==> src/rtl/gelato_ram_arbiter.sv <==
// Round-robin arbiter sharing one data-RAM port among NUM_REQ valid/done requesters.
// Latency: grant one edge after req_valid; req_done one edge after ram_done; 3 cycles + RAM latency per txn.
// Backpressure: requesters hold req_valid until req_done; rdy=0 freezes every register and output.
module gelato_ram_arbiter #(
    parameter int NUM_REQ    = 2,
    parameter int ADDR_WIDTH = 32,
    parameter int DATA_WIDTH = 32,
    parameter int IDX_WIDTH  = $clog2(NUM_REQ)
) (
    input  logic                          clk,
    input  logic                          rst_n,
    input  logic                          rdy,
    input  logic [NUM_REQ-1:0]            req_valid,
    input  logic [NUM_REQ-1:0]            req_write,
    input  logic [NUM_REQ*ADDR_WIDTH-1:0] req_addr,
    input  logic [NUM_REQ*DATA_WIDTH-1:0] req_wdata,
    output logic [NUM_REQ-1:0]            req_done,
    output logic [DATA_WIDTH-1:0]         req_rdata,
    output logic                          ram_valid,
    output logic                          ram_write,
    output logic [ADDR_WIDTH-1:0]         ram_addr,
    output logic [DATA_WIDTH-1:0]         ram_wdata,
    input  logic                          ram_done,
    input  logic [DATA_WIDTH-1:0]         ram_rdata,
    output logic [IDX_WIDTH-1:0]          grant_idx
);

    typedef enum logic [1:0] {
        IDLE = 2'd0,
        BUSY = 2'd1,
        RESP = 2'd2
    } state_t;

    localparam logic [IDX_WIDTH:0]   NUM_REQ_W = (IDX_WIDTH+1)'(NUM_REQ);
    localparam logic [IDX_WIDTH-1:0] LAST_IDX  = IDX_WIDTH'(NUM_REQ - 1);

    state_t                  state_q,     state_d;
    logic [IDX_WIDTH-1:0]    rr_ptr_q,    rr_ptr_d;
    logic [IDX_WIDTH-1:0]    grant_idx_q, grant_idx_d;
    logic                    ram_valid_q, ram_valid_d;
    logic                    ram_write_q, ram_write_d;
    logic [ADDR_WIDTH-1:0]   ram_addr_q,  ram_addr_d;
    logic [DATA_WIDTH-1:0]   ram_wdata_q, ram_wdata_d;
    logic [NUM_REQ-1:0]      req_done_q,  req_done_d;
    logic [DATA_WIDTH-1:0]   req_rdata_q, req_rdata_d;

    logic                    srch_found;
    logic [IDX_WIDTH-1:0]    srch_idx;
    logic [IDX_WIDTH:0]      srch_cand;

    // Rotating priority search: first valid requester at or after rr_ptr, wrapping.
    always_comb begin
        srch_found = 1'b0;
        srch_idx   = rr_ptr_q;
        srch_cand  = '0;
        for (int k = 0; k < NUM_REQ; k++) begin
            srch_cand = {1'b0, rr_ptr_q} + (IDX_WIDTH+1)'(k);
            if (srch_cand >= NUM_REQ_W) begin
                srch_cand = srch_cand - NUM_REQ_W;
            end
            if (!srch_found && req_valid[srch_cand[IDX_WIDTH-1:0]]) begin
                srch_found = 1'b1;
                srch_idx   = srch_cand[IDX_WIDTH-1:0];
            end
        end
    end

    always_comb begin
        state_d     = state_q;
        rr_ptr_d    = rr_ptr_q;
        grant_idx_d = grant_idx_q;
        ram_valid_d = ram_valid_q;
        ram_write_d = ram_write_q;
        ram_addr_d  = ram_addr_q;
        ram_wdata_d = ram_wdata_q;
        req_done_d  = req_done_q;
        req_rdata_d = req_rdata_q;

        case (state_q)
            IDLE: begin
                if (srch_found) begin
                    grant_idx_d = srch_idx;
                    ram_valid_d = 1'b1;
                    ram_write_d = req_write[srch_idx];
                    ram_addr_d  = req_addr[srch_idx*ADDR_WIDTH +: ADDR_WIDTH];
                    ram_wdata_d = req_wdata[srch_idx*DATA_WIDTH +: DATA_WIDTH];
                    state_d     = BUSY;
                end
            end
            BUSY: begin
                if (ram_done) begin
                    ram_valid_d             = 1'b0;
                    req_done_d              = '0;
                    req_done_d[grant_idx_q] = 1'b1;
                    if (!ram_write_q) begin
                        req_rdata_d = ram_rdata;
                    end
                    // Winner drops to lowest priority for the next round.
                    rr_ptr_d = (grant_idx_q == LAST_IDX) ? '0 : grant_idx_q + 1'b1;
                    state_d  = RESP;
                end
            end
            RESP: begin
                req_done_d = '0;
                state_d    = IDLE;
            end
            default: begin
                ram_valid_d = 1'b0;
                req_done_d  = '0;
                state_d     = IDLE;
            end
        endcase
    end

    always_ff @(posedge clk or negedge rst_n) begin
        if (!rst_n) begin
            state_q     <= IDLE;
            rr_ptr_q    <= '0;
            grant_idx_q <= '0;
            ram_valid_q <= 1'b0;
            ram_write_q <= 1'b0;
            ram_addr_q  <= '0;
            ram_wdata_q <= '0;
            req_done_q  <= '0;
            req_rdata_q <= '0;
        end else if (rdy) begin
            state_q     <= state_d;
            rr_ptr_q    <= rr_ptr_d;
            grant_idx_q <= grant_idx_d;
            ram_valid_q <= ram_valid_d;
            ram_write_q <= ram_write_d;
            ram_addr_q  <= ram_addr_d;
            ram_wdata_q <= ram_wdata_d;
            req_done_q  <= req_done_d;
            req_rdata_q <= req_rdata_d;
        end
    end

    assign req_done  = req_done_q;
    assign req_rdata = req_rdata_q;
    assign ram_valid = ram_valid_q;
    assign ram_write = ram_write_q;
    assign ram_addr  = ram_addr_q;
    assign ram_wdata = ram_wdata_q;
    assign grant_idx = grant_idx_q;

    a_done_onehot0: assert property (@(posedge clk) disable iff (!rst_n) $onehot0(req_done_q));
    a_valid_busy:   assert property (@(posedge clk) disable iff (!rst_n) ram_valid_q == (state_q == BUSY));

endmodule
==> config.mk <==
export PLATFORM = asap7
export DESIGN_NAME = gelato_ram_arbiter
export DESIGN_NICKNAME = d
export VERILOG_FILES = /design/src/rtl/gelato_ram_arbiter.sv
export SDC_FILE = /design/constraint.sdc
export NUM_CORES = 1
export LEC_CHECK = 0
export BUFFER_PORTS_ARGS = -buffer_cell BUFx2_ASAP7_75t_R
export CAP_MARGIN = 20
export CORE_MARGIN = 1.2
export CORE_UTILIZATION = 30
export CORNER = WC
export DETAILED_ROUTE_END_ITERATION = 6
export MAX_ROUTING_LAYER = M5
export SYNTH_ARGS = -nofsm -noshare
export SYNTH_HDL_FRONTEND = slang
export SYNTH_SLANG_ARGS = --single-unit
==> constraint.sdc <==
# times in ps, capacitances in fF
create_clock -name clk -period 420 [get_ports clk]
set_clock_uncertainty 15 [all_clocks]
set_input_delay 84 -clock clk [delete_from_list [all_inputs] [get_ports clk]]
set_output_delay 84 -clock clk [all_outputs]
set_load 0.5 [all_outputs]
==> summary.txt, run 1 <==
GRT
  – Pin count of the biggest net entering global routing: 37
  – Number of global-route vias before repair: 6,802
  – GR Util All Layers: 10.2%
  – Residual overflow from global routing: 0
  – Global-route wire length before repair: around 3500 um

Layout
  – Fin util: roughly 47%
  – Final #Nets: 1,248
  – Share of cells above drive strength 1: about half
  – Final std cell area, no fill: 122 um2
  – Most frequent cells in the layout: 439 x BUFx2_ASAP7_75t_R, 108 x INVx1_ASAP7_75t_R, 104 x DFFASRHQNx1_ASAP7_75t_R, 104 x TIEHIx1_ASAP7_75t_R, 100 x NAND2x1_ASAP7_75t_R
  – Count of antenna diodes in the layout: 0
  – Layout overhead on the synthesized area: 55.7%
  – Most common library cell in the layout ignoring fill and taps: BUFx2_ASAP7_75t_R

Clocking
  – Clock net sink count: ~100
  – Cell at the root of the clock tree: BUFx4_ASAP7_75t_R
  – Clock tree from TritonCTS: built
  – Clock buffers created by TritonCTS: 9
  – Clk slew on worst S/H paths: between 50 and 60 ps
  – H-tree levels: 3
  – Clock Path Buffers: 2
  – Clock insertion delay at the later pin of the skew report: between 90 and 100 ps

Worst setup path
  – Most frequent cell on the critical path: BUFx6f_ASAP7_75t_R
  – Worst reg2reg path startpoint: state_q[1]$_DFFE_PN0P_
  – Longest individual stage delay on the worst path: around 110 ps
  – Worst reg2reg endpoint: ram_wdata[12]$_DFFE_PN0P_
  – Worst Setup SP: state_q[1]$_DFFE_PN0P_
  – Worst reg2reg setup slack: a little over 6 ps
  – Startpoint type of the worst setup path: register
  – Crit end category: register
  – Worst R2R Path Depth: 7
  – Cell breakdown of the critical path: OA211x2 -> NAND2x2 -> BUFx6f -> BUFx6f -> AOI21x1 -> AOI22x1 -> BUFx2
  – Critical setup path kind: register to register
  – Maximum net fanout on the critical path: 9
  – Kind of cell adding the most delay to the critical path: compound AO/OA/AOI/OAI gates
  – Req. time, crit path: approximately 480 ps
  – Slowest stage cell on the critical path: DFFASRHQNx1_ASAP7_75t_R
  – Critical Path AT: ~470 ps
  – Buffers & Inverters on Critical Path: 3

Route
  – DR vias: 7,095
  – Per-cell via count in the routed design: ~5.9
  – Pre-antenna DRT Iters: 3
  – Count of unresolved DRC violations after routing: 0
  – WL/cell: 1.88 um
  – Starting DRT DRC Count: approximately 150
  – Wirelength, routed: approximately 2300 um
  – Number of routed nets with antenna violations: 0

STA
  – Min Tclk post-route: 414 ps
  – Slew headroom: about 56%
  – Final period util: between 90% and 100%
  – Setup slack after layout: 6.08 ps
  – Number of max-slew violations in the final report: 0
  – Total setup violations reported at the end of the flow: 0
  – Final Hold Viols: 0
  – Actual transition at the worst max-transition pin: between 100 and 150 ps
  – F_max: around 2400 MHz
  – Setup repair after global routing missed its margin: yes
  – Sum of negative setup slack: 0 ps

Floorplan
  – Chip Width: approximately 19 um
  – Die Span Y: around 19 um
  – Number of ports placed on the die boundary: approximately 270
  – Starting density of the core: 30.5%
  – Area of the die: 344 um2
  – Floorplan Core Area: 256 um2
  – Standard-cell rows: just under 60

Hold path
  – Origin of the worst min-delay path: req_write[1]
  – Min-Delay Path Depth: 3
  – Worst min-delay path endpoint: ram_write$_DFFE_PN0P_
  – Hold Path Class: input port to register

Pwr
  – Leak Pwr: 1.15 uW
  – Cell area power density: ~10000 nW/um2
  – Overall power: between 1000 and 1500 uW
  – Maximum ir drop on the vdd rail: 0.00329 V

Flow run
  – Max-Cap Viols: 0

Logic synthesis
  – Number of synthesis warnings: 1
  – Sequential cell area fraction in the yosys report: between 50% and 60%
  – Avg Synthesized Cell Area: about 0.15 um2
  – Total of flip-flops plus latches after synthesis: 104
  – Synth Instances: roughly 530
  – Post-synthesis instance area: around 80 um2
  – Post-synthesis cell type count: 17

Outcome
  – Run status: complete, no violations

Placement
  – HPWL after detailed placement: about 1700 um
  – Final weighted congestion of routability-driven global placement: ~0.57
  – Quantity of I/O buffers inserted on ports: between 200 and 300
  – Placement Setup Slack: between 10 and 15 ps
  – Cell area after placement: approximately 110 um2
state kept, by name, indices dropped and copies added, names as in the netlist:
| signal | count |
|---|---|
| ram_valid | 1 |
| req_rdata | 32 |
| ram_write | 1 |
| req_done | 2 |
| ram_addr | 32 |
| state_q | 2 |
| rr_ptr_q | 1 |
| grant_idx | 1 |
| ram_wdata | 32 |
metrics by stage:
step | instances | hold slack (ps)
after global routing | 1203 | 0.0513
after global placement | 1017 | 68.3
after detailed placement | 1017 | 68.0
after CTS | 1179 | 0.00408
after floorplan | 634 | 40.8
final | 1203 | 3.44
power breakdown:
part | internal (uW) | switching, uW
Combinational | 321 | 260
Clock | 47.3 | 78.7
Sequential | 407 | 84.2
cell families (layout without fill, tap and decap cells):
logic type / after synthesis / in the layout / share of synthesized area (%)
simple gates: 104 / 104 / 11.8
other cells: 1 / 104 / 0.0560
compound gates: 176 / 176 / 27.8
flops: 104 / 104 / 50.5
fa+ha+maj: 2 / 2 / 0.336
buf+inv: 144 / 595 / 9.54
layer usage:
metal | GRT usage [%] | routed length [um]
M7 | - | 0
M3 | 14.5 | 1000
M4 | 2.99 | 241
M5 | 3.40 | 151
M2 | 17.9 | 866
M6 | - | 0
worst register-to-register path, stage delays in order, from the launching register on:
cell                     delay [ps]
DFFASRHQNx1_ASAP7_75t_R         111
OA211x2_ASAP7_75t_R              75
NAND2x2_ASAP7_75t_R              26
BUFx6f_ASAP7_75t_R               43
BUFx6f_ASAP7_75t_R               44
AOI21x1_ASAP7_75t_R              18
AOI22x1_ASAP7_75t_R              24
BUFx2_ASAP7_75t_R                32
worst max-delay path by stage:
stage,endpoint,slack [ps],cells past startpoint
floorplan,ram_addr[0]$_DFFE_PN0P_,2,6
CTS,ram_wdata[15]$_DFFE_PN0P_,4,7
global placement,req_rdata[12]$_DFFE_PN0P_,14,6
finish,ram_wdata[12]$_DFFE_PN0P_,6,7
detailed placement,req_rdata[17]$_DFFE_PN0P_,12,6
global route,ram_wdata[20]$_DFFE_PN0P_,-6,7
Yosys cell counts, drive strengths merged:
library cell,count,area (um2)
INV,108,4.72
DFFASRHQN,104,39.4
NAND2,101,8.89
AOI21,65,7.58
AOI22,65,9.48
OA21,37,3.78
BUF,36,2.73
AO21,5,0.437
OAI21,3,0.350
MAJ,2,0.262
AND4,1,0.102
OA211,1,0.117
OR3,1,0.0875
OR4,1,0.102
TIEHI,1,0.0437
layout make-up:
cell class                 count  area, um2
fill                        1327        135
sequential                   104       39.4
timing repair buffer         471       36.6
multi-input combinational    282       31.2
inverter                     108       4.72
tie                          104       4.55
tap                          118       3.44
clock buffer                  13       1.34
clock inverter                 3      0.306
repair_timing:
action / 4_1_cts / 5_1_grt
setup buffers: 0 / 10
hold endpoints to repair: 123 / 9
setup endpoints to repair: 0 / 31
hold buffers: 146 / 13
resized for setup: 0 / 23
(Power assumes the default switching activity.)
==> run 2, diff against run 1 <==
- CORE_UTILIZATION: 30 -> 35
==> run 2 against run 1 <==
  * Sequential share of layout area is 0.74 points higher
  * Largest cell class unchanged
  * Clock power is 8% lower
  * First-iteration DRC count stayed put
==> summary.txt, run 2 (same netlist as run 1, synthesis figures left out) <==
Outcome
  – Run status: complete, no violations

Floorplan
  – Starting density of the core: 36.1% (+5.6 points)
  – Number of ports placed on the die boundary: 269 (unchanged)
  – Area of the die: 301 um2 (-12%)
  – Die Span Y: 17.3 um (-6.5%)
  – Chip Width: 17.3 um (-6.5%)
  – Floorplan Core Area: 217 um2 (-16%)
  – Standard-cell rows: 54 (-8.5%)

Clocking
  – Setup fix buffers added after clock tree synthesis: 0 (unchanged)
  – Clock Path Buffers: 2 (unchanged)
  – Clock tree from TritonCTS: built
  – Clock net sink count: 104 (unchanged)
  – Clock insertion delay at the later pin of the skew report: 96 ps (-3 ps)
  – Cell at the root of the clock tree: BUFx4_ASAP7_75t_R
  – Clk slew on worst S/H paths: 45 ps (-6 ps)
  – H-tree levels: 3 (unchanged)
  – Clock buffers created by TritonCTS: 9 (unchanged)

Pwr
  – Cell area power density: 9680 nW/um2 (-1.8%)
  – Combinational power share: 47.2% (-1.3 points)
  – Maximum ir drop on the vdd rail: 0.00277 V (-16%)
  – Register share of total power: 42.7% (+1.7 points)
  – Sw frac: 35.8% (+0.55 points)
  – Leak Pwr: 1.09 uW (-5.1%)
  – Internal Power: 738 uW (-4.8%)
  – P_sw: 412 uW (-2.5%)
  – Share of total power in the clock network: 10.1% (-0.4 points)

Layout
  – Fin util: 54.9% (+7.5 points)
  – Total of fill cells in the finished design: 1,152 (-13%)
  – Most common library cell in the layout ignoring fill and taps: BUFx2_ASAP7_75t_R
  – Count of antenna diodes in the layout: 0 (unchanged)
  – Share of cells above drive strength 1: 48.0% (-0.62 points)
  – Layout overhead on the synthesized area: 52.2%
  – Most frequent cells in the layout: 444 x BUFx2_ASAP7_75t_R, 108 x INVx1_ASAP7_75t_R, 104 x DFFASRHQNx1_ASAP7_75t_R, 104 x TIEHIx1_ASAP7_75t_R, 100 x NAND2x1_ASAP7_75t_R
  – Final #Nets: 1,236 (-0.96%)
  – Final std cells w/o fill: 1,180 (-1.9%)

STA
  – Setup slack after layout: 5.55 ps (-0.533 ps)
  – F_max: 2410 MHz (-0.13%)
  – Setup repair after global routing missed its margin: yes
  – Final Hold Viols: 0 (unchanged)
  – Sum of negative setup slack: 0 ps (unchanged)
  – Total setup violations reported at the end of the flow: 0 (unchanged)
  – Number of max-slew violations in the final report: 0 (unchanged)
  – Slew headroom: 55.6% (about the same)
  – Min Tclk post-route: 414 ps (+0.533 ps)
  – Final-layout worst hold slack: 6.78 ps (+3.34 ps)
  – Final period util: 98.7% (+0.13 points)
  – Actual transition at the worst max-transition pin: 142 ps (-0.124 ps)

GRT
  – M2 layer usage reported by global route: 20.2% (+2.3 points)
  – Global-route wire length before repair: 3380 um (-3.4%)
  – Residual overflow from global routing: 0 (unchanged)
  – GR Util All Layers: 11.3% (+1.0 points)
  – M4 usage in global routing: 3.45% (+0.46 points)
  – Grt M3 use: 15.5% (+1.0 points)
  – Pin count of the biggest net entering global routing: 38 (+2.7%)
  – Number of global-route vias before repair: 6,714 (-1.3%)
  – Busiest grt layer: M2

Worst setup path
  – Critical Path AT: 471 ps (about the same)
  – Critical setup path kind: register to register
  – Worst R2R Path Depth: 6 (-1)
  – Slowest stage cell on the critical path: DFFASRHQNx1_ASAP7_75t_R
  – Worst reg2reg setup slack: 6 ps (about the same)
  – Cell breakdown of the critical path: OA211x2 -> NAND2x2 -> BUFx10 -> AOI21x1 -> AOI22x1 -> BUFx2
  – Crit end category: register
  – Startpoint type of the worst setup path: register
  – Req. time, crit path: 476 ps (about the same)
  – Longest individual stage delay on the worst path: 106 ps (-5 ps)
  – Maximum net fanout on the critical path: 25 (+16)

Route
  – Count of unresolved DRC violations after routing: 0 (unchanged)
  – DR vias: 6,883 (-3.0%)
  – WL/cell: 1.84 um (-2.2%)
  – Pre-antenna DRT Iters: 3 (unchanged)
  – Wirelength, routed: 2170 um (-4.1%)
  – Number of routed nets with antenna violations: 0 (unchanged)
  – Per-cell via count in the routed design: 5.83 (-1.1%)
  – Starting DRT DRC Count: 153 (unchanged)

Placement
  – Quantity of I/O buffers inserted on ports: 268 (unchanged)
  – HPWL after detailed placement: 1620 um (-4.1%)
  – DP Cell Count: 1,003 (-1.4%)
  – Placement Setup Slack: 14.2 ps (+2.14 ps)
  – Final weighted congestion of routability-driven global placement: 0.583 (+2.5%)

Hold path
  – Min-Delay Path Depth: 3 (unchanged)
  – Hold Path Class: input port to register

Flow run
  – Max-Cap Viols: 0 (unchanged)
run 2: layout make-up:
class | count | area [um2] | area share [%]
Clock buffer | 11 | 1.06 | 0.895
Clock inverter | 4 | 0.379 | 0.319
Inverter | 108 | 4.72 | 3.97
Multi-Input combinational cell | 282 | 31.2 | 26.2
Sequential cell | 104 | 39.4 | 33.2
Tap cell | 108 | 3.15 | 2.65
Tie cell | 104 | 4.55 | 3.83
Timing Repair Buffer | 459 | 34.4 | 29.0
run 2: layer usage:
layer  vias up  wire, um
M7           -         0
M6           0         0
M5           0       138
M4         140       251
M3         464       927
M2        3610       852
M1        2669         -
run 2: worst max-delay path: cells and delay by family, from the launching register on:
kind,cells,cell delay [ps]
compound gates,3,128
buf+inv,2,89
flops,1,106
simple gates,1,35
run 2: path summary, 6_finish.rpt:
| kind | startpoint | to |
|---|---|---|
| worst max-delay path | state_q[1]$_DFFE_PN0P_ | ram_addr[8]$_DFFE_PN0P_ |
| worst min-delay path | req_wdata[1] | ram_wdata[1]$_DFFE_PN0P_ |
| worst max register to register | state_q[1]$_DFFE_PN0P_ | ram_addr[8]$_DFFE_PN0P_ |
| worst min register to register | ram_addr[14]$_DFFE_PN0P_ | ram_addr[14]$_DFFE_PN0P_ |
| max in group asynchronous | rst_n | ram_addr[20]$_DFFE_PN0P_ |
| min in group asynchronous | rst_n | req_rdata[27]$_DFFE_PN0P_ |
run 2: power by group through the flow:
stage                     registers, uW  logic [uW]  clock network [uW]
after floorplan                     486         315                   0
after global placement              499         500                   0
after detailed placement            498         505                   0
after CTS                           492         545                 119
after global routing                500         581                 126
final                               491         544                 116
run 2: timing repair:
action / 4_1_cts / 5_1_grt
endpoints found under the hold margin: 125 / 10
hold buffers: 148 / 14
endpoints found under the setup margin: 0 / 22
resized for setup: 0 / 4
run 2: stage by stage:
stage | power [uW] | cell area [um2]
CTS | 1160 | 118
floorplan | 802 | 82.6
detailed placement | 1000 | 105
finish | 1150 | 119
global route | 1210 | 119
global placement | 1000 | 105
==> run 3, diff against run 2 <==
- CTS_BUF_LIST: unset -> BUFx16f_ASAP7_75t_R
==> run 3 against run 2 <==
  * First-iteration DRC count is 9.2% lower
  * Sequential share of layout area increased by 3.1 points
  * Core utilization is 4.7 points lower
  * Setup slack improved by 10 ps
  * Critical path type unchanged
  * Power is 4.4% higher
  * Final cell count shrank 14%
  * Register-to-register slack better by 10 ps
  * Design area fell by 8.5%
  * Critical path depth did not move
  * Sequential cell count unchanged
  * Via count shrank 11%
==> summary.txt, run 3 (same netlist as run 1, synthesis figures left out) <==
STA
  – Final-layout worst hold slack: 29.8 ps (+23.0 ps)
  – Final period util: 96.2% (-2.5 points)
  – Min Tclk post-route: 404 ps (-10.5 ps)
  – Total setup violations reported at the end of the flow: 0 (unchanged)
  – Final Hold Viols: 0 (unchanged)
  – Actual transition at the worst max-transition pin: 139 ps (-3.63 ps)
  – Number of max-slew violations in the final report: 0 (unchanged)
  – Setup repair after global routing missed its margin: no
  – Sum of negative setup slack: 0 ps (unchanged)
  – F_max: 2480 MHz (+2.6%)
  – Slew headroom: 56.7% (+1.1 points)

Route
  – WL/cell: 2.00 um (+8.6%)
  – Pre-antenna DRT Iters: 3 (unchanged)
  – DR vias: 6,140 (-11%)
  – Wirelength, routed: 2030 um (-6.3%)
  – Per-cell via count in the routed design: 6.03 (+3.4%)
  – Starting DRT DRC Count: 139 (-9.2%)
  – Number of routed nets with antenna violations: 0 (unchanged)
  – Count of unresolved DRC violations after routing: 0 (unchanged)

Layout
  – Layout overhead on the synthesized area: 39.3%
  – Final #Nets: 1,074 (-13%)
  – Final std cells w/o fill: 1,018 (-14%)
  – Most common library cell in the layout ignoring fill and taps: BUFx2_ASAP7_75t_R
  – Fin util: 50.3% (-4.7 points)
  – Count of antenna diodes in the layout: 0 (unchanged)
  – Share of cells above drive strength 1: 38.6% (-9.5 points)
  – Total of fill cells in the finished design: 1,212 (+5.2%)
  – Most frequent cells in the layout: 280 x BUFx2_ASAP7_75t_R, 110 x INVx1_ASAP7_75t_R, 104 x DFFASRHQNx1_ASAP7_75t_R, 104 x TIEHIx1_ASAP7_75t_R, 100 x NAND2x1_ASAP7_75t_R

Clocking
  – Clock net sink count: 104 (unchanged)
  – Clk slew on worst S/H paths: 18 ps (-27 ps)
  – Clock insertion delay at the later pin of the skew report: 66 ps (-30 ps)
  – Hold-fix buffers, CTS: 0 (-100%)
  – Clock Path Buffers: 2 (unchanged)
  – Setup fix buffers added after clock tree synthesis: 0 (unchanged)
  – Cell at the root of the clock tree: BUFx16f_ASAP7_75t_R
  – Clock tree from TritonCTS: built
  – H-tree levels: 3 (unchanged)
  – Clock buffers created by TritonCTS: 9 (unchanged)
  – Post-CTS sizing: 0 (unchanged)

Floorplan
  – Die Span Y: 17.3 um (unchanged)
  – Area of the die: 301 um2 (unchanged)
  – Number of ports placed on the die boundary: 269 (unchanged)
  – Standard-cell rows: 54 (unchanged)
  – Starting density of the core: 36.1% (unchanged)
  – Chip Width: 17.3 um (unchanged)
  – Floorplan Core Area: 217 um2 (unchanged)

GRT
  – Residual overflow from global routing: 0 (unchanged)
  – GR Util All Layers: 10.5% (-0.73 points)
  – Grt M3 use: 13.3% (-2.3 points)
  – Global-route wire length before repair: 3110 um (-7.8%)
  – M4 usage in global routing: 3.72% (+0.27 points)
  – Pin count of the biggest net entering global routing: 38 (unchanged)
  – Number of global-route vias before repair: 5,864 (-13%)
  – M2 layer usage reported by global route: 19.8% (-0.43 points)
  – Busiest grt layer: M2

Placement
  – Final weighted congestion of routability-driven global placement: 0.583 (unchanged)
  – DP Cell Count: 1,003 (unchanged)
  – Quantity of I/O buffers inserted on ports: 268 (unchanged)
  – HPWL after detailed placement: 1620 um (unchanged)

Worst setup path
  – Crit end category: register
  – Worst reg2reg endpoint: req_rdata[20]$_DFFE_PN0P_
  – Req. time, crit path: 438 ps (-38 ps)
  – Worst reg2reg setup slack: 16 ps (+10 ps)
  – Critical setup path kind: register to register
  – Startpoint type of the worst setup path: register
  – Worst R2R Path Depth: 6 (unchanged)
  – Maximum net fanout on the critical path: 17 (-32%)
  – Worst reg2reg path startpoint: state_q[1]$_DFFE_PN0P_
  – Critical Path AT: 422 ps (-49 ps)

Hold path
  – Hold Path Class: input port to async pin

Flow run
  – Max-Cap Viols: 0 (unchanged)

Pwr
  – Overall power: 1200 uW (+4.4%)
  – Maximum ir drop on the vdd rail: 0.00348 V (+26%)
  – Leak Pwr: 0.981 uW (-9.9%)
  – Cell area power density: 11,000 nW/um2 (+14%)

Outcome
  – Run status: complete, no violations
==> run 3: critical path, stage by stage, from the launching register on <==
cell and delay [ps]:
DFFASRHQNx1_ASAP7_75t_R 91, BUFx2_ASAP7_75t_R 40, NAND2x1_ASAP7_75t_R 18, OR4x1_ASAP7_75t_R 79
BUFx3_ASAP7_75t_R 64, NAND2x1_ASAP7_75t_R 28, OA21x2_ASAP7_75t_R 34
==> run 3: worst max-delay path by stage <==
stage | from | endpoint | slack, ps | cells after the start
floorplan | state_q[1]$_DFFE_PN0P_ | ram_addr[0]$_DFFE_PN0P_ | 2 | 6
global route | state_q[1]$_DFFE_PN0P_ | ram_addr[20]$_DFFE_PN0P_ | 3 | 5
global placement | rdy | ram_wdata[5]$_DFFE_PN0P_ | 18 | 6
finish | state_q[1]$_DFFE_PN0P_ | req_rdata[20]$_DFFE_PN0P_ | 16 | 6
CTS | state_q[1]$_DFFE_PN0P_ | req_rdata[20]$_DFFE_PN0P_ | 16 | 6
detailed placement | rdy | ram_wdata[5]$_DFFE_PN0P_ | 14 | 6
==> run 3: final cells by class <==
type | instances | area (um2) | area share, %
timing repair buffer | 297 | 22.4 | 20.6
clock buffer | 9 | 2.89 | 2.65
tie | 104 | 4.55 | 4.18
clock inverter | 6 | 0.467 | 0.429
inverter | 108 | 4.72 | 4.34
sequential | 104 | 39.4 | 36.2
tap | 108 | 3.15 | 2.89
multi-input combinational | 282 | 31.2 | 28.7
==> run 3: where the power goes <==
part	internal (uW)	switching [uW]	total (uW)	leakage [uW]
clock network	120	90.2	210	0.0707
logic	260	236	496	0.632
registers	411	83.8	495	0.278
==> run 3: through the flow <==
stage / instance area (um2) / setup slack, ps
floorplan: 82.6 / 1.76
global route: 109 / 3.25
CTS: 109 / 15.8
detailed placement: 105 / 14.2
global placement: 105 / 17.9
finish: 109 / 16.0
==> run 3: layer usage <==
layer  wire [um]  up-vias
M1             -     2345
M2           837     3205
M3           812      455
M4           235      135
M5           147        0
M6             0        0
M7             0        -
